`config.mk`:
```
export PLATFORM = asap7
export DESIGN_NAME = instr_cache
export DESIGN_NICKNAME = d
export VERILOG_FILES = /design/src/rtl/instr_cache.sv
export SDC_FILE = /design/constraint.sdc
export NUM_CORES = 1
export LEC_CHECK = 0
export ABC_AREA = 1
export BUFFER_PORTS_ARGS = -buffer_cell BUFx3_ASAP7_75t_R
export CAP_MARGIN = 20
export CORE_ASPECT_RATIO = 1.1
export CORE_UTILIZATION = 65
export CORNER = WC
export CTS_CLUSTER_DIAMETER = 20
export DETAILED_ROUTE_END_ITERATION = 8
export HOLD_SLACK_MARGIN = 5.0
export PLACE_DENSITY_LB_ADDON = 0.12
export SYNTH_ARGS = -nofsm -noshare
export SYNTH_HDL_FRONTEND = slang
export SYNTH_SLANG_ARGS = --single-unit
export TNS_END_PERCENT = 50
```
`constraint.sdc`:
```
# times in ps, capacitances in fF
create_clock -name CLK -period 1590 [get_ports CLK]
set_clock_uncertainty 15 [all_clocks]
set_input_delay 318 -clock CLK [delete_from_list [all_inputs] [get_ports CLK]]
set_output_delay 318 -clock CLK [all_outputs]
set_load 2 [all_outputs]
```
`src/rtl/instr_cache.sv`:
```
// Direct-mapped instruction cache with same-cycle hits and a single-block refill FSM.
// Optional hit/miss counters are compiled in when ICACHE_STATS_EN is defined.
module instr_cache #(
    parameter int unsigned INDEX_BITS = 3,
    parameter int unsigned TAG_BITS   = 3
) (
    input  logic                           CLK,
    input  logic                           RESET,
    input  logic [31:0]                    PC,
    output logic [31:0]                    INSTRUCTION,
    output logic                           BUSYWAIT,
    output logic                           MEM_READ,
    output logic [TAG_BITS+INDEX_BITS-1:0] MEM_ADDRESS,
    input  logic [127:0]                   MEM_READDATA,
    input  logic                           MEM_BUSYWAIT
`ifdef ICACHE_STATS_EN
    ,
    output logic [15:0]                    HIT_COUNT,
    output logic [15:0]                    MISS_COUNT
`endif
);

    localparam int unsigned ADDR_W     = TAG_BITS + INDEX_BITS;
    localparam int unsigned NUM_BLOCKS = 1 << INDEX_BITS;
    localparam int unsigned BLOCK_W    = 128;
    localparam int unsigned WORD_W     = 32;

    typedef enum logic {
        S_IDLE,
        S_MEM_READ
    } state_t;

    state_t state;
    state_t next_state;

    logic [1:0]            blk_offset;
    logic [INDEX_BITS-1:0] blk_index;
    logic [TAG_BITS-1:0]   blk_tag;
    logic                  unused_pc;

    logic [NUM_BLOCKS-1:0] valid_arr;
    logic [TAG_BITS-1:0]   tag_arr  [NUM_BLOCKS];
    logic [BLOCK_W-1:0]    data_arr [NUM_BLOCKS];

    logic                  hit;
    logic                  miss_start;
    logic                  fill_en;
    logic [INDEX_BITS-1:0] fill_index;
    logic [TAG_BITS-1:0]   fill_tag;

    // Address decomposition; bits above the cached 1 KB window and the byte offset are dropped
    assign blk_offset = PC[3:2];
    assign blk_index  = PC[INDEX_BITS+3:4];
    assign blk_tag    = PC[ADDR_W+3:INDEX_BITS+4];
    assign unused_pc  = ^{PC[31:ADDR_W+4], PC[1:0]};

    assign hit         = valid_arr[blk_index] && (tag_arr[blk_index] == blk_tag);
    assign INSTRUCTION = hit ? data_arr[blk_index][{blk_offset, 5'b0} +: WORD_W] : '0;

    // Refill always targets the latched block address, not the live PC
    assign fill_index = MEM_ADDRESS[INDEX_BITS-1:0];
    assign fill_tag   = MEM_ADDRESS[ADDR_W-1:INDEX_BITS];

    always_ff @(posedge CLK or posedge RESET) begin
        if (RESET) begin
            state <= S_IDLE;
        end else begin
            state <= next_state;
        end
    end

    always_comb begin
        next_state = state;
        BUSYWAIT   = 1'b0;
        MEM_READ   = 1'b0;
        miss_start = 1'b0;
        fill_en    = 1'b0;
        case (state)
            S_IDLE: begin
                BUSYWAIT = !hit;
                if (!hit) begin
                    miss_start = 1'b1;
                    next_state = S_MEM_READ;
                end
            end
            S_MEM_READ: begin
                BUSYWAIT = 1'b1;
                MEM_READ = 1'b1;
                if (!MEM_BUSYWAIT) begin
                    fill_en    = 1'b1;
                    next_state = S_IDLE;
                end
            end
            default: next_state = S_IDLE;
        endcase
    end

    always_ff @(posedge CLK or posedge RESET) begin
        if (RESET) begin
            MEM_ADDRESS <= '0;
        end else if (miss_start) begin
            MEM_ADDRESS <= {blk_tag, blk_index};
        end
    end

    always_ff @(posedge CLK or posedge RESET) begin
        if (RESET) begin
            valid_arr <= '0;
        end else if (fill_en) begin
            valid_arr[fill_index] <= 1'b1;
        end
    end

    // Tag and data storage carry no reset; the valid bits guard them
    always_ff @(posedge CLK) begin
        if (fill_en) begin
            tag_arr[fill_index]  <= fill_tag;
            data_arr[fill_index] <= MEM_READDATA;
        end
    end

`ifdef ICACHE_STATS_EN
    logic refill_done;
    logic hit_inc;

    // The fetch that caused a refill was already counted as a miss
    assign hit_inc = (state == S_IDLE) && hit && !refill_done;

    always_ff @(posedge CLK or posedge RESET) begin
        if (RESET) begin
            refill_done <= 1'b0;
            HIT_COUNT   <= '0;
            MISS_COUNT  <= '0;
        end else begin
            refill_done <= fill_en;
            if (hit_inc && (HIT_COUNT != 16'hFFFF)) begin
                HIT_COUNT <= HIT_COUNT + 16'd1;
            end
            if (miss_start && (MISS_COUNT != 16'hFFFF)) begin
                MISS_COUNT <= MISS_COUNT + 16'd1;
            end
        end
    end
`endif

endmodule
```
# Yosys cells after proc, flatten, opt, wreduce, memory -nomap -nowiden
# Memory sizes are Yosys's and may differ from the RTL's.
# Index checks and enable logic that the tools add are counted.
# totals
ff_bits,15
mem_bits_rw,1048
input_bits,163
output_inout_bits,40
word_cells,30
n_memories,2
# op_classes
order_cmp,3
n_eq_ne,1
n_shift,1
mux,15
bitwise_logic,2
reduce_logical,3
# memory_table
memory,words,width,rd,rd_ports_with_merged_regs,write_ports,line_no,source
data_arr,8,128,1,0,1,43,logic [BLOCK_W-1:0] data_arr [NUM_BLOCKS];
tag_arr,8,3,1,0,1,42,logic [TAG_BITS-1:0] tag_arr [NUM_BLOCKS];
# ops
cell,count
128-bit by 8-bit indexed part select with 32-bit output,1
32-bit two-way mux,1
1-bit two-way mux,10
3-bit by 4-bit < comparator with 1-bit output (second input constant),2
8-bit OR,1
1-bit case mux with 2 select lines,2
1-bit binary-select mux with 3-bit select,1
1-bit demux with 3-bit select,1
3-bit == test,1
3-bit by 1-bit greater-or-equal comparator with 1-bit output (second input constant),1
1-bit logical AND,2
1-bit zero test,1
1-bit inverter,1

# Logic depth before layout (Yosys ltp)
# Gate-level depths: netlist of run 1.
# depth
ltp_word,5
ltp_mapped,13

# Worst setup path after synthesis of run 1
# No wires, ideal clock.
# synth_path
kind,input -> output
startpoint,in PC[6]
endpoint,out INSTRUCTION[30]
t_arrival_ps,648.8
required_time_ps,1257.0
path_slack_ps,608.2
stages,9
cell_sequence,BUFx3 > INVx2 > BUFx4f > BUFx2 > BUFx2 > NAND3x1 > AOI21x1 > OAI21x1 > AND3x4
# synth_via
elab_chain_cells,4
elab_cells_between_ends,8
cone_classes,eq/ne: 1; shift: 1; mux: 3; reduce/logical: 1; memory: 2
# synth_rtl
element,line_no,source
from (decl),9,"input logic [31:0] PC,"
"parallel branches: the longest is 3 deep, another holds memory 8 x 128 bit",--,
32-bit two-way mux (*),58,"assign INSTRUCTION = hit ? data_arr[blk_index][{blk_offset, 5'b0} +: WORD_W] : '0;"
to (decl),10,"output logic [31:0] INSTRUCTION,"
# Mark *: on every way between the ends. The select of a mux whose other input is x is not followed.

# Worst setup path in the final report of run 1
# layout_path
startpoint,in PC[5]
endpoint,out INSTRUCTION[24]
# The elaborated chain is that of the path after synthesis.

==> impl_metrics.toml, run 1 <==
[power_and_ir_drop]
worst_ir_drop_vdd_v = 0.00179
switching_share = 0.287
p_int_uw = 2010
power_leakage_uw = 7.70
p_clk_frac = 0.162
power_frac_seq = 0.516
pwr-share-comb = 0.323
power.switching_uw = 815
power_density_nw_per_um2 = 3920

[sta]
slew_headroom = 0.0626
fmax_mhz = 748
worst_slack_ps = 252
min_period_over_period = 0.841
fin_tns_setup_ps = 0
finalSetupViolations = 0
hold_ws_ps = 69.9
period_minus_slack_ps = 1338
worst_slew_pin_slew_ps = 300
hold_violations = 0
drv_slew = 0
rsz0062_at_grt = "false"

[route]
first_iter_violations = 957
dr.pass1.iters = 4
drc = 0
vias = 46998
via_per_inst = 8.35
wire_per_inst_um = 2.73
finalWirelength_mm = 15.4
antenna_left = 0

[cts]
clkLatencyLatePin_ps = 160
cts_sinks = 1063
cts_tree = "done"
cts-buffers-inserted = 56
cts_root_buffer = "BUFx8"
clk_path_buf_depth = 3
ctsHoldBuffers = 0
cts.repair.resized = 0
clk_pin_slew_ps = 25
htree_levels = 2
cts_setup_buffers = 0

[synthesis]
yosysWarnings = 1
synth_area_leader_cell = "DFFHQNx1"
seq_area_frac_synth = 0.444
synth_area_per_cell_um2 = 0.130
synth_cell_types = 29
synthCells = 5413
ys_async_sr_fraction = 0.0141
dominantRegCellSynth = "DFFHQNx1"
netlist_top_cells_area = "DFFHQNx1 44%, AO21x1 25%, NOR2x1 14%, BUFx2 3.8%, AOI21x1 2.8%"
ys_top_cells_by_count = "1991 x AO21x1, 1094 x NOR2x1, 1048 x DFFHQNx1"
synth_seq_cells = 1063
syn_area_um2 = 702
synthDominantCellAreaShare = 0.436
synth_most_common_cell = "AO21x1"

[setup_path]
cp_num_buf_inv = 5
cp-start-kind = "input pin"
worstPathMaxFanout = 78
endpoint_kind = "primary output"
critPathMostFrequentCell = "NAND2x1"
rrSetupSlack_ps = 871
path_cells = "BUFx12 -> BUFx6f -> AOI21x1 -> NAND2x1 -> INVx1 -> NOR2x1 -> OAI21x1 -> NAND2x1 -> NAND2x1 -> NOR2x2 -> BUFx2 -> AND3x2 -> BUFx3"
slowest_delay_ps = 119
path_class = "input pin to primary output"
critPathTopFamily = "buffers and inverters"
worstPathArrival_ps = 1005
worstPathRequired_ps = 1257
worst_path_max_delay_cell = "BUFx2"

[floorplan]
die_area_um2 = 1220
die_y_um = 36.5
dieWidth_um = 33.3
io_pins = 203
rows = 127
initial_core_util = 0.654
coreArea_um2 = 1070

[global_route]
grt_max_degree = 102
grt_use_m2 = 0.372
use_m4 = 0.0320
busiest_layer = "M2"
grt_remaining_overflow = 0
gr-usage-m3 = 0.291
grt_use_total = 0.148
grt_pass1_vias = 41760
grt_pass1_wl_mm = 23.1

[finish]
diodes = 0
finish.utilization = 0.675
nNetsFinal = 5435
final_layout_size_suffix_gt1_frac = 0.121
fin_area_um2 = 724
area_growth_pct = 3.17

[placement]
gp_congestion = 0.568
pre_cts_slack_ps = 249
place_hpwl_mm = 9.00
io_buffers = 178
placed_area_um2 = 700

[outcome]
outcome = "complete, no violations"

[flow_run]
drv_cap = 0

[worst_hold_path]
hp-class = "register to register"
-- path summary, 6_finish.rpt --
path | cells after the start | endpoint | start
min in group asynchronous | 2 | valid_arr[3] | RESET
hold reg to reg | 1 | valid_arr[5] | valid_arr[5]
hold / removal | 1 | valid_arr[5] | valid_arr[5]
setup reg to reg | 7 | data_arr[4][86] | state
max in group asynchronous | 2 | MEM_ADDRESS[2] | RESET
setup / recovery | 13 | INSTRUCTION[24] | PC[5]
-- sequential cells by signal, indices dropped and copies added, names as in the netlist --
signal       flops
data_arr      1024
state            1
MEM_ADDRESS      6
tag_arr         24
valid_arr        8
-- layout by cell type (no fill, tap or decap), drive strengths merged --
| master | Yosys | layout |
|---|---|---|
| OR3 | 3 | 3 |
| OAI21 | 94 | 94 |
| AND2 | 133 | 133 |
| AND3 | 60 | 60 |
| AO22 | 13 | 13 |
| TIEHI | 1 | 15 |
| DFFASRHQN | 15 | 15 |
| NAND3 | 65 | 65 |
| NOR3 | 1 | 1 |
| BUF | 460 | 335 |
| DFFHQN | 1048 | 1048 |
| NAND2 | 101 | 101 |
| AO21 | 1991 | 1991 |
| INV | 42 | 53 |
| AOI21 | 170 | 170 |
| NOR2 | 1096 | 1096 |
| OA21 | 120 | 120 |
-- logic make-up after synthesis --
kind of cell / Yosys count / share of synthesized area
AO/OA/AOI/OAI: 2388 / 0.312
AND/OR/NAND/NOR: 1459 / 0.190
other: 1 / 0.0000623
buffers and inverters: 502 / 0.0542
flip-flops: 1063 / 0.444
-- per-stage QoR --
step | total power [uW] | instances
floorplan | 2290 | 5427
global placement | 2370 | 5532
detailed placement | 2380 | 5532
CTS | 2830 | 5631
global route | 2920 | 5631
finish | 2840 | 5631
-- area by class of cell --
type                       instances  area [um2]
multi-input combinational       3847         352
fill                            5714         348
sequential                      1063         311
timing repair buffer             247        23.5
clock buffer                      88        23.3
tap                              318        9.27
inverter                          42        2.60
clock inverter                    11        1.04
tie                               15       0.656
-- power by group through the flow --
stage | registers (uW) | clock network (uW) | logic [uW]
after detailed placement | 1480 | 0 | 904
after global placement | 1480 | 0 | 893
after floorplan | 1460 | 0 | 832
after global routing | 1480 | 477 | 960
after CTS | 1460 | 459 | 910
final | 1460 | 458 | 915
-- per-layer routing --
metal  vias up  wire length [um]
M1       18008                 -
M2       25851              5910
M3        2889              7160
M4         248              1850
M5           2               432
M6           0                 0
M7           -                 0
No activity file was read; power rests on OpenSTA's default activity.
==> run 2: changes to the inputs <==
--- a/config.mk
+++ b/config.mk
@@ -9,7 +9,7 @@
 export BUFFER_PORTS_ARGS = -buffer_cell BUFx3_ASAP7_75t_R
 export CAP_MARGIN = 20
 export CORE_ASPECT_RATIO = 1.1
-export CORE_UTILIZATION = 65
+export CORE_UTILIZATION = 56
 export CORNER = WC
 export CTS_CLUSTER_DIAMETER = 20
 export DETAILED_ROUTE_END_ITERATION = 8
==> constraint.sdc (replaced) <==
# times in ps, capacitances in fF
create_clock -name CLK -period 1150 [get_ports CLK]
set_clock_uncertainty 15 [all_clocks]
set_input_delay 230 -clock CLK [delete_from_list [all_inputs] [get_ports CLK]]
set_output_delay 230 -clock CLK [all_outputs]
set_load 2 [all_outputs]
==> run 2 against run 1 <==
Against the previous run: first-iteration DRC count rose by 4.9%; hold slack got worse by 0.23 ps; die area is 15% higher; critical endpoint is now INSTRUCTION[23]; largest power group unchanged.
==> impl_metrics.toml, run 2 (synthesis gave the netlist of run 1 again) <==
[route]
drc = 0
via_per_inst = 8.26
dr.pass1.iters = 6
antenna_left = 0
finalWirelength_mm = 16.1
vias = 47039
wire_per_inst_um = 2.83
first_iter_violations = 1004

[sta]
rsz0062_at_grt = "false"
drv_slew = 0
worst_slew_pin_slew_ps = 269
fmax_mhz = 945
worst_slack_ps = 91.3
finalSetupViolations = 0
fin_tns_setup_ps = 0
slew_headroom = 0.159
hold_violations = 0
min_period_over_period = 0.921
period_minus_slack_ps = 1059

[worst_hold_path]
worst_hold_path.num_cells = 1
hp-class = "register to register"

[finish]
final_common_cell = "AO21x1"
top_regs = "data_arr (1024), tag_arr (24), valid_arr (8)"
largest_register_ffs = 1024
multiInputGateArea_um2 = 352
regMostFlops = "data_arr"
fill_cells = 6641
diodes = 0
most-common-layout-cells = "1991 x AO21x1, 1094 x NOR2x1, 1048 x DFFHQNx1"
area_growth_pct = 3.68
final_layout_size_suffix_gt1_frac = 0.128
seqCellArea_um2 = 311
nNetsFinal = 5474

[setup_path]
path_cells = "BUFx12 -> INVx13 -> NAND2x1 -> INVx1 -> OAI21x1 -> NOR2x1 -> OAI21x1 -> NAND2x1 -> NAND2x1 -> NOR2x2 -> BUFx5 -> AND3x4 -> BUFx3"
critPathTopFamily = "buffers and inverters"
cp-start-kind = "input pin"
ff2ff_path_depth = 7
reg2reg_from = "state"
worstPathRequired_ps = 905
startpoint = "PC[5]"
cp_num_buf_inv = 5
cp-endpoint = "INSTRUCTION[23]"
critPathMostFrequentCell = "NAND2x1"
r2r-end = "data_arr[4][91]"
worstPathArrival_ps = 814
endpoint_kind = "primary output"
worstPathMaxFanout = 116
slowest_delay_ps = 70
path_depth = 13
path_class = "input pin to primary output"
worst_path_max_delay_cell = "BUFx5"
rrSetupSlack_ps = 448

[floorplan]
dieWidth_um = 35.8
die_area_um2 = 1400
io_pins = 203
rows = 137
coreArea_um2 = 1250
die_y_um = 39.1
initial_core_util = 0.563

[power_and_ir_drop]
switching_share = 0.289
p_clk_frac = 0.159
power_leakage_uw = 7.77
power.switching_uw = 1130
worst_ir_drop_vdd_v = 0.00187
pwr-share-comb = 0.324
power_frac_seq = 0.517
power_density_nw_per_um2 = 5370
p_int_uw = 2770

[flow_run]
drv_cap = 0

[global_route]
gr-usage-m3 = 0.262
grt_max_degree = 117
use_m4 = 0.0366
grt_remaining_overflow = 0
grt_use_m2 = 0.337
grt_pass1_wl_mm = 23.9
busiest_layer = "M2"
grt_use_total = 0.135
grt_pass1_vias = 41862

[outcome]
outcome = "complete, no violations"

[cts]
cts_root_buffer = "BUFx8"
clk_path_buf_depth = 3
htree_levels = 2
cts_setup_buffers = 0
clkLatencyLatePin_ps = 161
cts.repair.resized = 0
cts_tree = "done"
cts-buffers-inserted = 58
clk_pin_slew_ps = 23
cts_sinks = 1063
ctsHoldBuffers = 0

[placement]
io_buffers = 178
gp_congestion = 0.564
pre_cts_slack_ps = 110
place_hpwl_mm = 9.86
-- run 2: cell count changes in the layout (fill, tap and decap cells not counted) --
cell	before	now
BUFx6f	12	26
INVx8	2	1
INVx3	7	6
BUFx10	9	10
INVx5	3	0
BUFx4f	10	19
BUFx2	14	42
INVx6	4	5
BUFx16f	52	54
BUFx3	193	195
BUFx24	5	0
BUFx5	31	25
-- run 2: per-layer routing --
metal	up-vias	routed length (um)	part of all wire
M1	18088	-	-
M2	26167	6540	0.41
M3	2549	7390	0.46
M4	233	1750	0.11
M5	2	457	0.028
M6	0	0	0
M7	-	0	0
-- run 2: power by group through the flow --
| stage | sequential (uW) | clock (uW) | combinational [uW] |
|---|---|---|---|
| after floorplan | 2020 | 0 | 1150 |
| after global placement | 2040 | 0 | 1240 |
| after detailed placement | 2050 | 0 | 1250 |
| after CTS | 2020 | 625 | 1260 |
| after global routing | 2040 | 650 | 1330 |
| final | 2020 | 622 | 1270 |
-- run 2: area by class of cell --
type | instances | area share
multi-input cells | 3847 | 0.484
flip-flops and latches | 1063 | 0.428
repair buffers | 284 | 0.0371
clock buffers | 96 | 0.0317
well taps | 343 | 0.0137
inverters | 42 | 0.00357
tie cells | 15 | 0.000902
clock inverters | 7 | 0.000862
-- run 2: worst min path at each step --
stage                     slack [ps]    startpoint           end
after floorplan                   66  valid_arr[1]  valid_arr[1]
after global placement            69  valid_arr[7]  valid_arr[7]
after detailed placement          70  valid_arr[5]  valid_arr[5]
after CTS                         69  valid_arr[5]  valid_arr[5]
after global routing              70  MEM_BUSYWAIT         state
final                             70  valid_arr[1]  valid_arr[1]
-- run 2: per-stage QoR --
| step | utilization | area (um2) | hold slack (ps) | total power (uW) | instances |
|---|---|---|---|---|---|
| floorplan | - | 702 | 66.1 | 3170 | 5427 |
| global placement | 0.565 | 704 | 68.9 | 3280 | 5594 |
| detailed placement | 0.565 | 704 | 69.7 | 3300 | 5594 |
| CTS | 0.584 | 728 | 69.4 | 3900 | 5697 |
| global route | 0.584 | 728 | 69.5 | 4030 | 5697 |
| finish | 0.584 | 728 | 69.6 | 3910 | 5697 |
==> run 3: changes to the inputs <==
--- a/config.mk
+++ b/config.mk
@@ -15,6 +15,7 @@
 export DETAILED_ROUTE_END_ITERATION = 8
 export HOLD_SLACK_MARGIN = 5.0
 export PLACE_DENSITY_LB_ADDON = 0.12
+export REMOVE_ABC_BUFFERS = 1
 export SYNTH_ARGS = -nofsm -noshare
 export SYNTH_HDL_FRONTEND = slang
 export SYNTH_SLANG_ARGS = --single-unit
==> run 3 against run 2 <==
Against the previous run: clock power grew 12%; global-route usage shrank 1.3 points; cell area grew 0.57%; power grew 1.6%; sequential share of layout area shrank 0.24 points; flip-flop and latch count is the same; worst setup slack lost 1.4 ps; register-to-register slack lost 4 ps; routed wire length shrank 9.2%; hold slack lost 0.32 ps; combinational power is essentially flat.
==> impl_metrics.toml, run 3 (synthesis gave the netlist of run 1 again) <==
[route]
finalWirelength_mm = 14.7
wire_per_inst_um = 2.57
vias = 45935
antenna_left = 0
drc = 0
dr.pass1.iters = 4
first_iter_violations = 917
via_per_inst = 8.06

[sta]
finalSetupViolations = 0
drv_slew = 0
fmax_mhz = 943
worst_slew_pin_slew_ps = 311
slew_headroom = 0.0296
fin_tns_setup_ps = 0
hold_violations = 0
min_period_over_period = 0.922
period_minus_slack_ps = 1060
hold_ws_ps = 69.3
rsz0062_at_grt = "false"

[finish]
nNetsFinal = 5472
finish.utilization = 0.587
area_growth_pct = 4.27
final_layout_size_suffix_gt1_frac = 0.129
diodes = 0
largest_register_ffs = 1024
final_common_cell = "AO21x1"
top_regs = "data_arr (1024), tag_arr (24), valid_arr (8)"
regMostFlops = "data_arr"
most-common-layout-cells = "1991 x AO21x1, 1094 x NOR2x1, 1048 x DFFHQNx1"

[setup_path]
rrSetupSlack_ps = 444
cp-endpoint = "INSTRUCTION[30]"
ff2ff_path_depth = 7
startpoint = "PC[5]"
worstPathMaxFanout = 36
path_class = "input pin to primary output"
worstPathRequired_ps = 905
reg2reg_from = "state"
worstPathArrival_ps = 815
endpoint_kind = "primary output"
cp-start-kind = "input pin"
r2r-end = "data_arr[4][76]"

[cts]
clk_pin_slew_ps = 25
cts_root_buffer = "BUFx8"
cts.repair.resized = 0
clkLatencyLatePin_ps = 157
cts_setup_buffers = 0
cts-buffers-inserted = 58
clk_path_buf_depth = 3
cts_tree = "done"
cts_sinks = 1063
ctsHoldBuffers = 0
htree_levels = 2

[worst_hold_path]
hp-start = "valid_arr[1]"
hp-class = "register to register"

[global_route]
grt_max_degree = 116
grt_use_total = 0.122
grt_pass1_vias = 41449
grt_pass1_wl_mm = 22.3
grt_remaining_overflow = 0

[power_and_ir_drop]
power_density_nw_per_um2 = 5420
worst_ir_drop_vdd_v = 0.00176
power_leakage_uw = 7.86
totalPowerFinal_uw = 3970

[floorplan]
die_area_um2 = 1400
coreArea_um2 = 1250
initial_core_util = 0.563
die_y_um = 39.1
dieWidth_um = 35.8
rows = 137
io_pins = 203

[placement]
place_hpwl_mm = 8.14
io_buffers = 178
gp_congestion = 0.543

[outcome]
outcome = "complete, no violations"

[flow_run]
drv_cap = 0
[run 3: cell types whose count changed in the layout (fill, tap and decap cells not counted), sizes merged]
| cell | previous run | this run |
|---|---|---|
| INV | 49 | 52 |
| BUF | 380 | 379 |
| CKINVDC | 0 | 2 |
[run 3: metrics by stage]
step	setup WS, ps	std cells	area [um2]
6_report	89.9	5701	732
3_3_place_gp	121	5592	704
2_1_floorplan	-788	4967	666
5_1_grt	62.2	5701	732
3_5_place_dp	121	5592	704
4_1_cts	121	5701	732
[run 3: worst min-delay path by stage]
stage / to / slack, ps / cells past startpoint
2_1_floorplan: valid_arr[1] / 67 / 1
3_3_place_gp: valid_arr[1] / 70 / 1
3_5_place_dp: valid_arr[1] / 69 / 1
4_1_cts: valid_arr[1] / 70 / 1
5_1_grt: valid_arr[1] / 71 / 1
6_report: valid_arr[1] / 69 / 1
[run 3: area by class of cell]
type	count	area, um2
fillers	6563	515
multi-input cells	3847	352
flip-flops and latches	1063	311
clock buffers	97	27.0
repair buffers	282	26.4
well taps	343	10.0
inverters	42	2.80
clock inverters	12	1.21
tie cells	15	0.656
[run 3: critical path: stages]
cell,delay (ps)
BUFx12,32
CKINVDCx14,47
NAND2x1,62
INVx1,36
OAI21x1,27
NOR2x1,26
OAI21x1,23
NAND2x1,20
NAND2x1,34
NOR2x2,23
BUFx5,59
AND3x4,63
BUFx3,31
[run 3: power by group]
part	leakage [uW]	internal, uW	switching (uW)	total, uW
Combinational	3.96	734	515	1250
Clock	0.598	394	304	698
Sequential	3.30	1710	301	2020
[run 3: layer usage]
metal,routed length (um),up-vias,GRT usage
M7,0,-,0
M4,1300,208,0.0245
M5,360,0,0.0213
M2,6070,25617,0.304
M3,6920,2020,0.247
M1,-,18090,-
M6,0,0,0
